[config.mk]
export PLATFORM = asap7
export DESIGN_NAME = rcu_clk_mon_flat
export DESIGN_NICKNAME = d
export VERILOG_FILES = /design/src/rtl/rcu_clk_mon_if.sv /design/src/rtl/rcu_clk_mon.sv /design/src/flat_wrapper.sv
export SDC_FILE = /design/constraint.sdc
export NUM_CORES = 1
export LEC_CHECK = 0
export BUFFER_PORTS_ARGS = -buffer_cell BUFx2_ASAP7_75t_R
export CORE_UTILIZATION = 50
export CORNER = BC
export CTS_CLUSTER_DIAMETER = 25
export CTS_CLUSTER_SIZE = 30
export DETAILED_ROUTE_END_ITERATION = 8
export PLACE_DENSITY_LB_ADDON = 0.15
export SKIP_CTS_REPAIR_TIMING = 1
export SYNTH_ARGS = -nofsm -noshare
export SYNTH_HDL_FRONTEND = slang
export SYNTH_SLANG_ARGS = --single-unit
[constraint.sdc]
# times in ps, capacitances in fF
create_clock -name clk_i -period 320 [get_ports clk_i]
set_input_delay 16 -clock clk_i [delete_from_list [all_inputs] [get_ports clk_i]]
set_output_delay 16 -clock clk_i [all_outputs]
set_load 1 [all_outputs]
[src/rtl/rcu_clk_mon_if.sv]
// Control/status bundle between the clock monitor and its register-side owner.
// The master drives configuration and enable; the slave is the monitor itself.
interface rcu_clk_mon_if #(
  parameter int WIN_WIDTH = 16,
  parameter int CNT_WIDTH = 16
);
  logic                 en_i;
  logic                 clr_i;
  logic [WIN_WIDTH-1:0] win_i;
  logic [CNT_WIDTH-1:0] lo_thr_i;
  logic [CNT_WIDTH-1:0] hi_thr_i;
  logic [CNT_WIDTH-1:0] cnt_o;
  logic                 valid_o;
  logic                 busy_o;
  logic                 lock_o;
  logic                 err_o;
  logic                 irq_o;

  modport master (
    output en_i, clr_i, win_i, lo_thr_i, hi_thr_i,
    input  cnt_o, valid_o, busy_o, lock_o, err_o, irq_o
  );

  modport slave (
    input  en_i, clr_i, win_i, lo_thr_i, hi_thr_i,
    output cnt_o, valid_o, busy_o, lock_o, err_o, irq_o
  );
endinterface

[src/rtl/rcu_clk_mon.sv]
// Frequency monitor for one RCU output clock: counts synchronised rising edges per window.
// Optional macro RCU_CLK_MON_IRQ_EN adds a sticky irq_o on lock loss / error set.
//
//   state     | meaning
//   ----------+---------------------------------------------------------
//   ST_IDLE   | monitor disabled, waiting for en_i
//   ST_SETTLE | SYNC_STAGES+1 cycles flushing stale synchroniser contents
//   ST_MEAS   | counting rises over a max(win_i,2)-cycle window
//   ST_CHECK  | publish count, range test, update streak/lock/err
module rcu_clk_mon #(
  parameter int WIN_WIDTH   = 16,
  parameter int CNT_WIDTH   = 16,
  parameter int SYNC_STAGES = 2,
  parameter int LOCK_CNT    = 4
) (
  input  logic         clk_i,
  input  logic         rst_n_i,
  input  logic         mon_clk_i,
  rcu_clk_mon_if.slave bus
);

  localparam int SET_W = $clog2(SYNC_STAGES + 1);
  localparam int STK_W = $clog2(LOCK_CNT + 1);

  localparam logic [SET_W-1:0]     SET_LOAD = SET_W'(SYNC_STAGES);
  localparam logic [STK_W-1:0]     STK_MAX  = STK_W'(LOCK_CNT);
  localparam logic [WIN_WIDTH-1:0] WIN_MIN  = WIN_WIDTH'(2);
  localparam logic [WIN_WIDTH-1:0] WIN_ONE  = WIN_WIDTH'(1);

  typedef enum logic [1:0] {
    ST_IDLE   = 2'd0,
    ST_SETTLE = 2'd1,
    ST_MEAS   = 2'd2,
    ST_CHECK  = 2'd3
  } state_t;

  state_t               state_q;
  state_t               state_d;
  logic                 meas_load;
  logic                 abort;
  logic                 chk_fire;

  logic [SYNC_STAGES-1:0] sync_q;
  logic                 edge_q;
  logic                 rise;

  logic [SET_W-1:0]     settle_q;
  logic [WIN_WIDTH-1:0] win_cnt_q;
  logic [WIN_WIDTH-1:0] win_load;
  logic [CNT_WIDTH-1:0] count_q;

  logic                 in_range;
  logic [STK_W-1:0]     streak_q;
  logic [STK_W-1:0]     streak_inc;
  logic                 lock_q;
  logic                 err_q;
  logic                 valid_q;
  logic [CNT_WIDTH-1:0] cnt_q;

  // Synchroniser runs in every state so SETTLE only has to wait it out.
  always_ff @(posedge clk_i or negedge rst_n_i) begin
    if (!rst_n_i) begin
      sync_q <= '0;
      edge_q <= 1'b0;
    end else begin
      sync_q <= {sync_q[SYNC_STAGES-2:0], mon_clk_i};
      edge_q <= sync_q[SYNC_STAGES-1];
    end
  end

  assign rise = sync_q[SYNC_STAGES-1] & ~edge_q;

  always_ff @(posedge clk_i or negedge rst_n_i) begin
    if (!rst_n_i) begin
      state_q <= ST_IDLE;
    end else begin
      state_q <= state_d;
    end
  end

  always_comb begin
    state_d   = state_q;
    meas_load = 1'b0;
    abort     = 1'b0;
    chk_fire  = 1'b0;
    case (state_q)
      ST_IDLE: begin
        if (bus.en_i) begin
          state_d = ST_SETTLE;
        end
      end
      ST_SETTLE: begin
        if (!bus.en_i) begin
          state_d = ST_IDLE;
          abort   = 1'b1;
        end else if (settle_q == '0) begin
          state_d   = ST_MEAS;
          meas_load = 1'b1;
        end
      end
      ST_MEAS: begin
        if (!bus.en_i) begin
          state_d = ST_IDLE;
          abort   = 1'b1;
        end else if (win_cnt_q == WIN_ONE) begin
          state_d = ST_CHECK;
        end
      end
      ST_CHECK: begin
        chk_fire = 1'b1;
        if (bus.en_i) begin
          state_d   = ST_MEAS;
          meas_load = 1'b1;
        end else begin
          state_d = ST_IDLE;
        end
      end
      default: begin
        state_d = ST_IDLE;
      end
    endcase
  end

  assign win_load = (bus.win_i < WIN_MIN) ? WIN_MIN : bus.win_i;

  always_ff @(posedge clk_i or negedge rst_n_i) begin
    if (!rst_n_i) begin
      settle_q <= '0;
    end else if (state_q == ST_IDLE && bus.en_i) begin
      settle_q <= SET_LOAD;
    end else if (state_q == ST_SETTLE && settle_q != '0) begin
      settle_q <= settle_q - SET_W'(1);
    end
  end

  // Window terminates when the down-counter reads 1, so the final cycle's rise still counts.
  always_ff @(posedge clk_i or negedge rst_n_i) begin
    if (!rst_n_i) begin
      win_cnt_q <= '0;
      count_q   <= '0;
    end else if (meas_load) begin
      win_cnt_q <= win_load;
      count_q   <= '0;
    end else if (state_q == ST_MEAS) begin
      win_cnt_q <= win_cnt_q - WIN_ONE;
      if (rise && count_q != '1) begin
        count_q <= count_q + CNT_WIDTH'(1);
      end
    end
  end

  assign in_range   = (count_q >= bus.lo_thr_i) && (count_q <= bus.hi_thr_i);
  assign streak_inc = (streak_q == STK_MAX) ? streak_q : streak_q + STK_W'(1);

  always_ff @(posedge clk_i or negedge rst_n_i) begin
    if (!rst_n_i) begin
      valid_q  <= 1'b0;
      cnt_q    <= '0;
      streak_q <= '0;
      lock_q   <= 1'b0;
    end else begin
      valid_q <= chk_fire;
      if (chk_fire) begin
        cnt_q <= count_q;
        if (in_range) begin
          streak_q <= streak_inc;
          lock_q   <= (streak_inc == STK_MAX);
        end else begin
          streak_q <= '0;
          lock_q   <= 1'b0;
        end
      end else if (abort) begin
        streak_q <= '0;
        lock_q   <= 1'b0;
      end
    end
  end

  // A new out-of-range result outranks a coincident clear.
  always_ff @(posedge clk_i or negedge rst_n_i) begin
    if (!rst_n_i) begin
      err_q <= 1'b0;
    end else if (chk_fire && !in_range) begin
      err_q <= 1'b1;
    end else if (bus.clr_i) begin
      err_q <= 1'b0;
    end
  end

`ifdef RCU_CLK_MON_IRQ_EN
  logic irq_evt_q;
  logic irq_q;

  always_ff @(posedge clk_i or negedge rst_n_i) begin
    if (!rst_n_i) begin
      irq_evt_q <= 1'b0;
      irq_q     <= 1'b0;
    end else begin
      irq_evt_q <= chk_fire && !in_range && (lock_q || !err_q);
      if (irq_evt_q) begin
        irq_q <= 1'b1;
      end else if (bus.clr_i) begin
        irq_q <= 1'b0;
      end
    end
  end

  assign bus.irq_o = irq_q;
`else
  assign bus.irq_o = 1'b0;
`endif

  assign bus.cnt_o   = cnt_q;
  assign bus.valid_o = valid_q;
  assign bus.busy_o  = (state_q != ST_IDLE);
  assign bus.lock_o  = lock_q;
  assign bus.err_o   = err_q;

endmodule

[src/flat_wrapper.sv]
// flat-port wrapper written by rule: the top's interface ports become plain ports
module rcu_clk_mon_flat 
#(
  parameter int WIN_WIDTH   = 16,
  parameter int CNT_WIDTH   = 16,
  parameter int SYNC_STAGES = 2,
  parameter int LOCK_CNT    = 4
)
  (clk_i, rst_n_i, mon_clk_i, bus_en_i, bus_clr_i, bus_win_i, bus_lo_thr_i, bus_hi_thr_i, bus_cnt_o, bus_valid_o, bus_busy_o, bus_lock_o, bus_err_o, bus_irq_o);
  rcu_clk_mon_if #(.WIN_WIDTH(WIN_WIDTH), .CNT_WIDTH(CNT_WIDTH)) bus_i ();
  input  logic clk_i;
  input  logic rst_n_i;
  input  logic mon_clk_i;
  input wire logic [$bits(bus_i.en_i)-1:0] bus_en_i;
  input wire logic [$bits(bus_i.clr_i)-1:0] bus_clr_i;
  input wire logic [$bits(bus_i.win_i)-1:0] bus_win_i;
  input wire logic [$bits(bus_i.lo_thr_i)-1:0] bus_lo_thr_i;
  input wire logic [$bits(bus_i.hi_thr_i)-1:0] bus_hi_thr_i;
  output wire logic [$bits(bus_i.cnt_o)-1:0] bus_cnt_o;
  output wire logic [$bits(bus_i.valid_o)-1:0] bus_valid_o;
  output wire logic [$bits(bus_i.busy_o)-1:0] bus_busy_o;
  output wire logic [$bits(bus_i.lock_o)-1:0] bus_lock_o;
  output wire logic [$bits(bus_i.err_o)-1:0] bus_err_o;
  output wire logic [$bits(bus_i.irq_o)-1:0] bus_irq_o;
  assign bus_i.en_i = bus_en_i;
  assign bus_i.clr_i = bus_clr_i;
  assign bus_i.win_i = bus_win_i;
  assign bus_i.lo_thr_i = bus_lo_thr_i;
  assign bus_i.hi_thr_i = bus_hi_thr_i;
  assign bus_cnt_o = bus_i.cnt_o;
  assign bus_valid_o = bus_i.valid_o;
  assign bus_busy_o = bus_i.busy_o;
  assign bus_lock_o = bus_i.lock_o;
  assign bus_err_o = bus_i.err_o;
  assign bus_irq_o = bus_i.irq_o;
  rcu_clk_mon #(.WIN_WIDTH(WIN_WIDTH), .CNT_WIDTH(CNT_WIDTH), .SYNC_STAGES(SYNC_STAGES), .LOCK_CNT(LOCK_CNT)) u_core (.clk_i(clk_i), .rst_n_i(rst_n_i), .mon_clk_i(mon_clk_i), .bus(bus_i));
endmodule
## Yosys cells after proc, flatten, opt, wreduce, memory -nomap -nowiden

Index checks and enable logic that the tools add are counted.

- $lt $le $gt $ge: 3
- Add/subtract/negate cells: 4
- Eq/ne operators: 10
- Bitwise operators: 2
- Reductions and logical operators: 18
- Muxes and demuxes: 31

Operators with widths:

| kind | number |
|---|---|
| $mux 16 | 6 |
| $add 16x1->16 const B | 1 |
| $eq 16x1->1 const B | 1 |
| $ge 16x16->1 | 1 |
| $le 16x16->1 | 1 |
| $lt 16x2->1 const B | 1 |
| $mux 2 | 8 |
| $ne 16x16->1 const B | 1 |
| $sub 16x1->16 const B | 1 |
| $reduce_bool 2->1 | 7 |
| $mux 3 | 4 |
| $mux 1 | 11 |
| $pmux 2 s4 | 1 |
| $eq 3x3->1 const B | 2 |
| $ne 3x2->1 const B | 2 |
| $logic_and 1x1->1 | 5 |
| $eq 2x2->1 const B | 2 |
| $logic_not 2->1 | 2 |
| $add 3x1->3 const B | 1 |
| $reduce_and 3->1 | 1 |
| $eq 2x1->1 const B | 1 |
| $ne 2x2->1 const B | 1 |
| $pmux 1 s2 | 1 |
| $reduce_and 2->1 | 1 |
| other kinds (5) | 5 |

- Register bits: 61

## Depth between registers and ports, before layout

Gate-level depths: netlist (run 1).

- Word-level depth: 6
- Depth in mapped cells: 8
- Depth with buffers taken out: 7

## Least setup slack after synthesis (run 1)

No wires, ideal clock.

- Path kind: register -> register
- From: reg u_core.count_q[3]
- To: reg u_core.count_q[12]
- Path slack: 100.4 ps
- Buffers on the path: 1
- Stages on the path, launching flop included: 8
- Required time: 305.2 ps
- Arrival: 204.8 ps
- Library setup time: 14.8 ps
- Path through: DFFASRHQNx1 > BUFx6f > OR4x2 > OR3x2 > OR3x1 > OR2x2 > OAI21x1 > AND3x2

- Longest elaborated chain between the ends: 4
- Elaborated cells between the ends (all ways): 8
- Classes of those cells: 1 x add/sub; 1 x eq/ne; 3 x mux; 3 x reduce/logical

Ends and longest elaborated chain:

| element | line | text |
|---|---|---|
| start: declaration | rcu_clk_mon.sv:50 | `logic [CNT_WIDTH-1:0] count_q;` |
| start signal: assignment | rcu_clk_mon.sv:147 | `count_q <= count_q + CNT_WIDTH'(1);` |
| $add 16x1->16 / $ne 16x16->1 (equally long branches) | rcu_clk_mon.sv:147, rcu_clk_mon.sv:146 |  |
| $mux 16 / $logic_and 1x1->1 (equally long branches) | rcu_clk_mon.sv:146 | `if (rise && count_q != '1) begin` |
| $mux 16 / $reduce_bool 2->1 (equally long branches) | n/a |  |
| $mux 16 / $reduce_and 2->1 (equally long branches) | n/a |  |

Parallel ways exist; a longest one is shown, timed or not. The select of a mux whose other input is x is not followed.
A chain may end at the register's enable or synchronous reset.

## Worst setup path after layout (run 1)

- From: reg u_core.count_q[0]
- To: reg u_core.count_q[11]

Same word-level chain as after synthesis.

==> summary.md, run 1 <==
| Metric | Value |
|---|---|
| Outcome | finished, final reports clean |
| Dpl ws | 68.0 ps |
| Syn avg cell area | 0.142 µm² |
| Setup Crit Path Kind | register to register |
| # setup viols final | 0 |
| Post-Layout Cell Count | 636 |
| Placer congestion estimate | 0.587 |
| Final instance area | 69.5 µm² |
| DRT iter0 DRCs | 134 |
| Vias/cell | 6.63 |
| TritonCTS buffer count | 9 |
| Via Count | 4216 |
| CTS root buf | BUFx4 |
| Post-synthesis compound-gate area fraction | 0.189 |
| Max rail drop VDD | 0.00711 V |
| CP Cell Sequence | OR4x2, NOR3x1, AO31x2, OR3x1, OR2x2, XOR2x1, AND2x4 |
| Netlist Area Pre-Place | 57.6 µm² |
| Yosys warning count | 1 |
| Part of the Yosys area used for sequential elements | 0.401 |
| Final Net Count | 609 |
| Worst-Skew Late Latency | 45 ps |
| Total GRT Usage | 0.0850 |
| Top_reg_cell synth | DFFASRHQNx1 |
| Pwr dens | 16300 nW/µm² |
| Post-layout util | 0.617 |
| Grt ovf | 0 |
| Pwr Total | 1.13 mW |
| Worst min path class | primary input to register |
| Die area | 162 µm² |
| WL/cell | 1.78 µm |
| Drt pass-1 iters | 4 |
| Routed WL | 1140 µm |
| I/O pins | 74 |
| Slew headroom | 0.337 |
| CTS tree | done |
| Pin count of the biggest net entering global routing | 62 |
| Critical Path AT | 286 ps |
| Cells after synthesis | 405 |
| M4 WL | 98 µm |
| Final Max Tran Viols | 0 |
| Fin Clk Skew | 2.62 ps |
| Row cnt | 39 |
| Cell taking the most area after synthesis | DFFASRHQNx1 |
| CP Capture Type | register |
| RSZ-0062 raised after global routing | no |
| Synthesis-to-finish area growth | 20.6% |
| Hold Slack | 1.98 ps |
| Number of global-route vias before repair | 3817 |
| Filler cells | 653 |
| CP Data Required Time | 351 ps |
| Post-Place Cell Area | 65.7 µm² |
| CP Launch Type | register |
| Cell family with most CP delay | simple AND/OR/NAND/NOR gates |
| Pleak | 36.5 nW |
| Top Layer Used | M5 |
| Xor/xnor share of the synthesized area | 0.0903 |
| # clock sinks | 61 |
| Ratio of cells with drive above 1 in the final layout | 0.435 |
| Crit path buffers/inverters | 0 |
| DRC violations left | 0 |
| First-pass GRT wire length | 1790 µm |
| # Max-Cap Violations | 0 |
| TNS Setup | 0 ps |
| Slew at the pin closest to its max-slew limit | 212 ps |
| Setup ws final | 65.5 ps |
| Inst Count DP | 593 |
| F_max | 3930 MHz |
| Fin. Hold Viols | 0 |
| Die Y | 12.7 µm |
| Antenna Cells | 0 |
| Period utilization | 0.795 |
| Crit Path Max Fanout | 12 |
| Critical path's largest stage delay | 65 ps |
| Post-synth top area share | 0.401 |
| M3 wire length | 546 µm |
| Core ar. | 113 µm² |
| Dominant combinational cell family by area after synthesis | simple AND/OR/NAND/NOR gates |
| CTS max path bufs | 2 |
| Adder-Cell Fraction of Synth Area | 0.0182 |
| Hpwl dp | 846 µm |
| Cell variety after synth | 45 |
| Ranking of synthesized cells by area | DFFASRHQNx1, OA21x2, NAND2x1 |
| #FFs+latches synth | 61 |
| Slowest stage cell, crit path | DFFASRHQNx1 |
| Post-synth ARST share | 1.00 |
| Die Wd | 12.7 µm |
| Simple-gate share of the synthesized area | 0.222 |
| Final min period | 255 ps |
| CTS clk-pin slew, worst paths | 14 ps |
| PortBufs | 72 |
| M2 WL | 436 µm |
| Initial Util | 0.512 |
| H-tree depth reported by CTS | 3 |
| ANT nets after route | 0 |
==> cells in the final DEF (no fill, tap or decap), drive strengths merged <==
cell type and count:
OR2 15, AOI211 1, AO221 5, DFFASRHQN 61, OR4 8, OR5 3
BUF 119, TIELO 1, AND2 19, NOR3 1, XNOR2 16, OAI21 10
OA21 29, NAND2 29, OAI22 4, AND3 24, MAJ 8, AOI21 5
INV 47, OA211 8, AND5 4, OR3 16, OA22 5, AO222 1
AND4 6, TIEHI 61, AO21 15, AO22 3, AO31 1, AO32 5
AO33 1, XOR2 16, NOR2 10, OA222 1
==> layout make-up <==
cell class / count / area [µm²] / share of cell area
Multi-Input combinational cell: 269 / 29.9 / 0.431
Sequential cell: 61 / 23.1 / 0.333
Tie cell: 62 / 2.71 / 0.0390
Timing Repair Buffer: 107 / 7.87 / 0.113
Inverter: 46 / 2.01 / 0.0290
Clock buffer: 12 / 1.50 / 0.0216
Tap cell: 78 / 2.27 / 0.0327
Clock inverter: 1 / 0.0729 / 0.00105
==> tightest hold or removal path: stages <==
cell     delay [ps]
BUFx2            12
INVx1             5
AND3x1           19
OAI22x1           7
==> path summary, 6_finish.rpt <==
check	start	endpoint	slack, ps	cells past startpoint
setup / recovery	u_core.count_q[0]	u_core.count_q[11]	65	7
hold / removal	bus_win_i[1]	u_core.win_cnt_q[1]	2	4
max in group asynchronous	rst_n_i	u_core.streak_q[2]	268	1
min in group asynchronous	rst_n_i	u_core.count_q[4]	9	1
hold reg to reg	u_core.sync_q[0]	u_core.sync_q[1]	32	1
setup reg to reg	u_core.count_q[0]	u_core.count_q[11]	65	7
==> where the power goes <==
part	leakage (nW)	switching [mW]	total [mW]	internal (mW)
logic	28.5	0.208	0.469	0.261
registers	6.75	0.0731	0.450	0.377
clock network	1.27	0.0980	0.215	0.117
==> flip-flops by register name, summed over array words and instances, names as in the netlist <==
signal,count
u_core.streak_q,3
u_core.edge_q,1
u_core.bus.valid_o,1
u_core.bus.cnt_o,16
u_core.state_q,2
u_core.sync_q,2
u_core.win_cnt_q,16
u_core.bus.lock_o,1
u_core.count_q,16
u_core.settle_q,2
u_core.bus.err_o,1
==> cells in the mapped netlist, types with 2 or more instances <==
library cell / instances
AO32x1: 5
OA211x2: 8
XNOR2x1: 4
OR5x1: 3
BUFx2: 15
AND3x1: 23
BUFx6f: 4
OA21x2: 29
INVx1: 46
AND2x2: 18
AND4x1: 6
XOR2x2: 15
BUFx4f: 4
AND5x2: 2
OR2x2: 15
NAND2x1: 29
AO21x1: 14
AOI21x1: 5
OAI22x1: 4
XNOR2x2: 12
OA22x2: 5
MAJx2: 8
DFFASRHQNx1: 61
BUFx3: 4
AO221x1: 5
OR3x1: 13
OR3x2: 3
OR4x1: 7
OAI21x1: 10
AO22x1: 3
NOR2x1: 10
AND5x1: 2
==> per-layer routing <==
layer  GRT usage  vias up
M1             -     1617
M2         0.200     2295
M3         0.161      247
M4        0.0244       57
M5        0.0338        0
M6             0        0
M7             0        -
==> kinds of logic (layout without fill, tap and decap cells) <==
| kind of cell | after synthesis | after routing |
|---|---|---|
| simple gates | 135 | 135 |
| buf+inv | 73 | 166 |
| compound gates | 94 | 94 |
| fa+ha+maj | 8 | 8 |
| xor+xnor | 32 | 32 |
| other cells | 2 | 62 |
| flops | 61 | 61 |
Note: power is estimated with default switching activity, not from simulation.
==> run 2: changes to the inputs <==
- clock period: 320 -> 266 ps (I/O delays scaled with it)
==> run 2 against run 1 <==
The flow now finishes with violations (hold timing). Flip-flop and latch count unchanged. Clock skew up 0.34 ps. Sequential power up 19%. Critical path depth up 1. Power up 20%. First-iteration DRC count down 40%. Sequential share of layout area down 0.53 points. Combinational power up 24%. Final cell count up 2.4%. Global-route usage about the same. Design area up 1.6%. Wire length up 1.3%.
==> summary.md, run 2 (synthesis gave the netlist of run 1 again) <==
| Metric | Value |
|---|---|
| Outcome | finished with violations |
| Failing checks | hold timing |
| CP Capture Type | register |
| Dpl ws | 36.6 ps (-31.4 ps) |
| CTS max path bufs | 2 (unchanged) |
| Final min period | 241 ps (-13.5 ps) |
| Setup ws final | 25.0 ps (-40.5 ps) |
| Crit Path Max Fanout | 7 (-5) |
| Fin. Hold Viols | 2 (+2) |
| Final Net Count | 622 (+2.1%) |
| M2 WL | 460 µm (+5.5%) |
| Pwr dens | 19300 nW/µm² (+18%) |
| Fin Clk Skew | 2.96 ps (+0.339 ps) |
| Hold Slack | -2.43 ps (-4.40 ps) |
| Pwr Total | 1.37 mW (+20%) |
| I/O pins | 74 (unchanged) |
| Drt pass-1 iters | 4 (unchanged) |
| Worst-Skew Late Latency | 46 ps (about the same) |
| WL/cell | 1.77 µm (-1.0%) |
| M4 WL | 101 µm (+3.1%) |
| Commonest cells after routing, fill and taps aside | BUFx2, DFFASRHQNx1, TIEHIx1 |
| ANT nets after route | 0 (unchanged) |
| Initial Util | 0.512 (unchanged) |
| Synthesis-to-finish area growth | 22.5% |
| Setup Crit Path Kind | register to register |
| Final Max Tran Viols | 0 (unchanged) |
| Final instance area | 70.6 µm² (+1.6%) |
| H-tree depth reported by CTS | 3 (unchanged) |
| Via Count | 4371 (+3.7%) |
| Slew headroom | 0.297 (-0.0406) |
| Die Y | 12.7 µm (unchanged) |
| PortBufs | 72 (unchanged) |
| Post-Layout Cell Count | 651 (+2.4%) |
| CP Launch Type | register |
| Placer congestion estimate | 0.585 (-0.37%) |
| CTS tree | done |
| Total GRT Usage | 0.0848 (-0.000266) |
| Inst Count DP | 602 (+1.5%) |
| Reg2Reg Capture Point | u_core.bus.err_o |
| TritonCTS buffer count | 9 (unchanged) |
| Grt ovf | 0 (unchanged) |
| Slew at the pin closest to its max-slew limit | 225 ps (+13.0 ps) |
| CP Data Required Time | 298 ps (-53 ps) |
| # clock sinks | 61 (unchanged) |
| FF-to-FF path depth | 8 (+1) |
| M3 wire length | 529 µm (-3.1%) |
| Hpwl dp | 859 µm (+1.6%) |
| Period utilization | 0.906 (+0.111) |
| # Max-Cap Violations | 0 (unchanged) |
| Post-layout util | 0.627 (+0.00997) |
| Core ar. | 113 µm² (unchanged) |
| Pin count of the biggest net entering global routing | 62 (unchanged) |
| DRT iter0 DRCs | 80 (-40%) |
| Ratio of cells with drive above 1 in the final layout | 0.450 (+0.0148) |
| Die area | 162 µm² (unchanged) |
| Pleak | 37.9 nW (+4.0%) |
| Post-Place Cell Area | 66.6 µm² (+1.3%) |
| Max rail drop VDD | 0.00831 V (+17%) |
| Most common cell after layout, fill and taps aside | BUFx2 |
| Antenna Cells | 0 (unchanged) |
| Reg2reg start | u_core.count_q[13] |
| First-pass GRT wire length | 1780 µm (-0.50%) |
| Number of global-route vias before repair | 3866 (+1.3%) |
| Critical Path AT | 273 ps (-13 ps) |
| RSZ-0062 raised after global routing | no |
| TNS Setup | 0 ps (unchanged) |
| Row cnt | 39 (unchanged) |
| CTS clk-pin slew, worst paths | 15 ps (about the same) |
| Vias/cell | 6.71 (+1.3%) |
| # setup viols final | 0 (unchanged) |
| CTS root buf | BUFx4 |
| Worst min path class | primary input to async pin |
| Routed WL | 1150 µm (+1.3%) |
| Die Wd | 12.7 µm (unchanged) |
| DRC violations left | 0 (unchanged) |
| F_max | 4150 MHz (+5.6%) |
| R2R Setup Slk | 25 ps (-41 ps) |
## run 2: cell count changes in the layout (fill, tap and decap cells not counted), sizes merged
cell and delta:
BUF +15
## run 2: routing by layer
| metal | vias to the layer above | share of wire | GRT usage |
|---|---|---|---|
| M4 | 61 | 0.088 | 0.0249 |
| M2 | 2416 | 0.40 | 0.209 |
| M3 | 251 | 0.46 | 0.153 |
| M7 | - | 0 | 0 |
| M1 | 1643 | - | - |
| M6 | 0 | 0 | 0 |
| M5 | 0 | 0.050 | 0.0338 |
## run 2: worst max path at each step
stage                       start                 end  slack (ps)
2_1_floorplan   u_core.count_q[3]  u_core.count_q[12]          46
3_3_place_gp   u_core.count_q[13]  u_core.streak_q[1]          41
3_5_place_dp   u_core.count_q[13]  u_core.streak_q[1]          37
4_1_cts        u_core.count_q[13]  u_core.streak_q[1]          34
5_1_grt        u_core.count_q[13]    u_core.bus.err_o          22
6_report       u_core.count_q[13]    u_core.bus.err_o          25
## run 2: layout make-up
cell class,instances,area (µm²)
Inverter,46,2.01
Tie cell,62,2.71
Sequential cell,61,23.1
Tap cell,78,2.27
Clock buffer,14,1.49
Fill cell,659,42.0
Clock inverter,1,0.0729
Timing Repair Buffer,120,9.01
Multi-Input combinational cell,269,29.9
## run 2: power breakdown
part	leakage, nW	total [mW]	switching (mW)	internal (mW)
Combinational	30.0	0.581	0.261	0.320
Sequential	6.75	0.535	0.0820	0.453
Clock	1.17	0.249	0.119	0.130
Total	37.9	1.37	0.462	0.904
## run 2: worst max-delay path, stage by stage (launching register included)
cell	delay (ps)
DFFASRHQNx1	65
XNOR2x1	23
OR4x1	28
OR4x1	25
OR3x1	22
OA21x2	21
AND2x2	18
OAI22x1	10
BUFx2	15
==> run 3: changes to the inputs <==
- PLACE_DENSITY: unset -> 0.7
- PLACE_DENSITY_LB_ADDON: 0.15 -> unset
==> run 3 against run 2 <==
The run now ends clean. Final cell count grew 0.61%. Clock skew is essentially flat. Via count decreased by 1.2%. Fmax increased by 1.2%. Hold slack improved by 4.0 ps. Core utilization increased by 0.71 points. Worst setup slack improved by 2.8 ps. Sequential power barely moved. Power increased by 5.5%. Non-clock buffer count up 3.
==> summary.md, run 3 (synthesis gave the netlist of run 1 again) <==
| Metric | Value |
|---|---|
| Slew headroom | 0.762 (+0.465) |
| Period utilization | 0.896 (-0.0105) |
| Reg2Reg Capture Point | u_core.bus.err_o |
| Switching Power | 0.473 mW (+2.5%) |
| FF-to-FF path depth | 8 (unchanged) |
| Inst Count DP | 602 (unchanged) |
| R2R Setup Slk | 28 ps (+3 ps) |
| Synthesis-to-finish area growth | 23.9% |
| # clock sinks | 61 (unchanged) |
| Via Count | 4317 (-1.2%) |
| Critical Path AT | 271 ps (-2 ps) |
| DRC violations left | 0 (unchanged) |
| First-pass GRT wire length | 1830 µm (+2.8%) |
| Die Y | 12.7 µm (unchanged) |
| Final instance area | 71.4 µm² (+1.1%) |
| Grt ovf | 0 (unchanged) |
| Area of the multi-input gates | 29.9 µm² (unchanged) |
| Pwr dens | 20200 nW/µm² (+4.3%) |
| Most common cell after layout, fill and taps aside | BUFx2 |
| Reg area | 23.1 µm² (unchanged) |
| DRT iter0 DRCs | 95 (+19%) |
| CP Capture Type | register |
| TNS Setup | 0 ps (unchanged) |
| Slowest stage cell, crit path | DFFASRHQNx1 |
| CTS max path bufs | 2 (unchanged) |
| Power Internal | 0.968 mW (+7.1%) |
| Clock Power Share | 0.221 (+0.038) |
| ANT nets after route | 0 (unchanged) |
| Fin Clk Skew | 3.00 ps (+0.0425 ps) |
| Post-Layout Cell Count | 655 (+0.61%) |
| Commonest cells after routing, fill and taps aside | BUFx2, DFFASRHQNx1, TIEHIx1 |
| Hold EP | u_core.state_q[1] |
| H-tree depth reported by CTS | 3 (unchanged) |
| Hold_sp | bus_en_i |
| Number of global-route vias before repair | 4044 (+4.6%) |
| Final Net Count | 625 (+0.48%) |
| CP Data Required Time | 299 ps (about the same) |
| Seq pwr share | 0.371 (-0.021) |
| CTS tree | done |
| Drt pass-1 iters | 4 (unchanged) |
| Routed WL | 1150 µm (about the same) |
| F_max | 4200 MHz (+1.2%) |
| Filler cells | 624 (-5.3%) |
| I/O pins | 74 (unchanged) |
| Slew at the pin closest to its max-slew limit | 76.1 ps (-149 ps) |
| Pleak | 38.6 nW (+1.8%) |
| TritonCTS buffer count | 9 (unchanged) |
| Core ar. | 113 µm² (unchanged) |
| Gate power share | 0.408 (-0.018) |
| Setup ws final | 27.8 ps (+2.80 ps) |
| Final Max Tran Viols | 0 (unchanged) |
| Worst-Skew Late Latency | 46 ps (about the same) |
| Antenna Cells | 0 (unchanged) |
| WL/cell | 1.75 µm (-0.70%) |
| Hpwl dp | 877 µm (+2.1%) |
| Reg2reg start | u_core.count_q[13] |
| Initial Util | 0.512 (unchanged) |
| Max rail drop VDD | 0.00897 V (+7.9%) |
| Vias/cell | 6.59 (-1.8%) |
| Final min period | 238 ps (-2.80 ps) |
| Crit Path Max Fanout | 7 (unchanged) |
| Pin count of the biggest net entering global routing | 41 (-34%) |
| Total GRT Usage | 0.0868 (+0.00204) |
| Worst min path class | primary input to register |
| Critical path's largest stage delay | 65 ps (about the same) |
| Placer congestion estimate | 0.594 (+1.7%) |
| Setup Crit Path Kind | register to register |
| Die Wd | 12.7 µm (unchanged) |
| Post-Place Cell Area | 66.6 µm² (about the same) |
| Min-Delay Path Depth | 4 |
| CTS clk-pin slew, worst paths | 16 ps (about the same) |
| Outcome | finished, final reports clean |
| Die area | 162 µm² (unchanged) |
| PortBufs | 72 (unchanged) |
| # Max-Cap Violations | 0 (unchanged) |
| Dpl ws | 35.8 ps (-0.855 ps) |
| Ratio of cells with drive above 1 in the final layout | 0.454 (+0.00381) |
| CTS root buf | BUFx4 |
| RSZ-0062 raised after global routing | no |
| # setup viols final | 0 (unchanged) |
| CP Cell Sequence | XNOR2x1, OR4x1, OR4x1, OR3x1, OA21x2, AND2x2, OAI22x1, BUFx2 |
| Sw Share | 0.328 (-0.00971) |
| Row cnt | 39 (unchanged) |
| Crit path top cell by count | OR4x1 |
| CP Launch Type | register |
| Fin. Hold Viols | 0 (-2) |
run 3: cell count changes in the layout (fill, tap and decap cells not counted):
| cell | before | now |
|---|---|---|
| INVx4 | 0 | 1 |
| BUFx8 | 2 | 0 |
| INVx3 | 1 | 0 |
| BUFx3 | 13 | 12 |
| BUFx2 | 109 | 111 |
| BUFx6f | 1 | 2 |
| BUFx12 | 0 | 4 |
run 3: stage by stage:
step / power (mW) / utilization / hold slack [ps]
6_report: 1.44 / 0.634 / 1.53
5_1_grt: 1.49 / 0.634 / -0.0616
4_1_cts: 1.43 / 0.610 / -35.9
3_5_place_dp: 1.11 / 0.592 / 14.5
3_3_place_gp: 1.11 / 0.592 / 14.4
2_1_floorplan: 0.981 / - / -3.60
run 3: final cells by class:
type / count / share of cell area
Timing Repair Buffer: 123 / 0.130
Clock buffer: 15 / 0.0280
Multi-Input combinational cell: 269 / 0.419
Inverter: 46 / 0.0282
Tap cell: 78 / 0.0318
Tie cell: 62 / 0.0380
Sequential cell: 61 / 0.324
Clock inverter: 1 / 0.00122
run 3: worst max path at each step:
stage                        from            endpoint  slack (ps)  cells past startpoint
2_1_floorplan   u_core.count_q[3]  u_core.count_q[12]          46                      7
5_1_grt        u_core.count_q[13]    u_core.bus.err_o          20                      8
3_3_place_gp    u_core.count_q[7]   u_core.bus.lock_o          39                      7
6_report       u_core.count_q[13]    u_core.bus.err_o          28                      8
3_5_place_dp    u_core.count_q[7]   u_core.bus.lock_o          36                      7
4_1_cts         u_core.count_q[7]   u_core.bus.lock_o          34                      7
run 3: metal layers:
metal | track usage | vias to the layer above | wire (µm)
M4 | 0.0215 | 55 | 96
M7 | 0 | - | 0
M6 | 0 | 0 | 0
M2 | 0.200 | 2369 | 441
M1 | - | 1651 | -
M3 | 0.166 | 242 | 551
M5 | 0.0416 | 0 | 59
run 3: critical path: cells and delay by family (launching register included):
family,cells,cell delay [ps]
AOI/OAI and AO/OA,2,30
xor gates and xnor gates,1,23
and+or+nand+nor,4,90
DFF,1,65
buffers and inverters,1,14
run 3: power groups by stage:
stage / Clock (mW) / Combinational [mW] / Sequential [mW]
global route: 0.334 / 0.615 / 0.542
global placement: 0 / 0.567 / 0.540
CTS: 0.323 / 0.575 / 0.535
finish: 0.319 / 0.587 / 0.535
detailed placement: 0 / 0.573 / 0.542
floorplan: 0 / 0.454 / 0.526
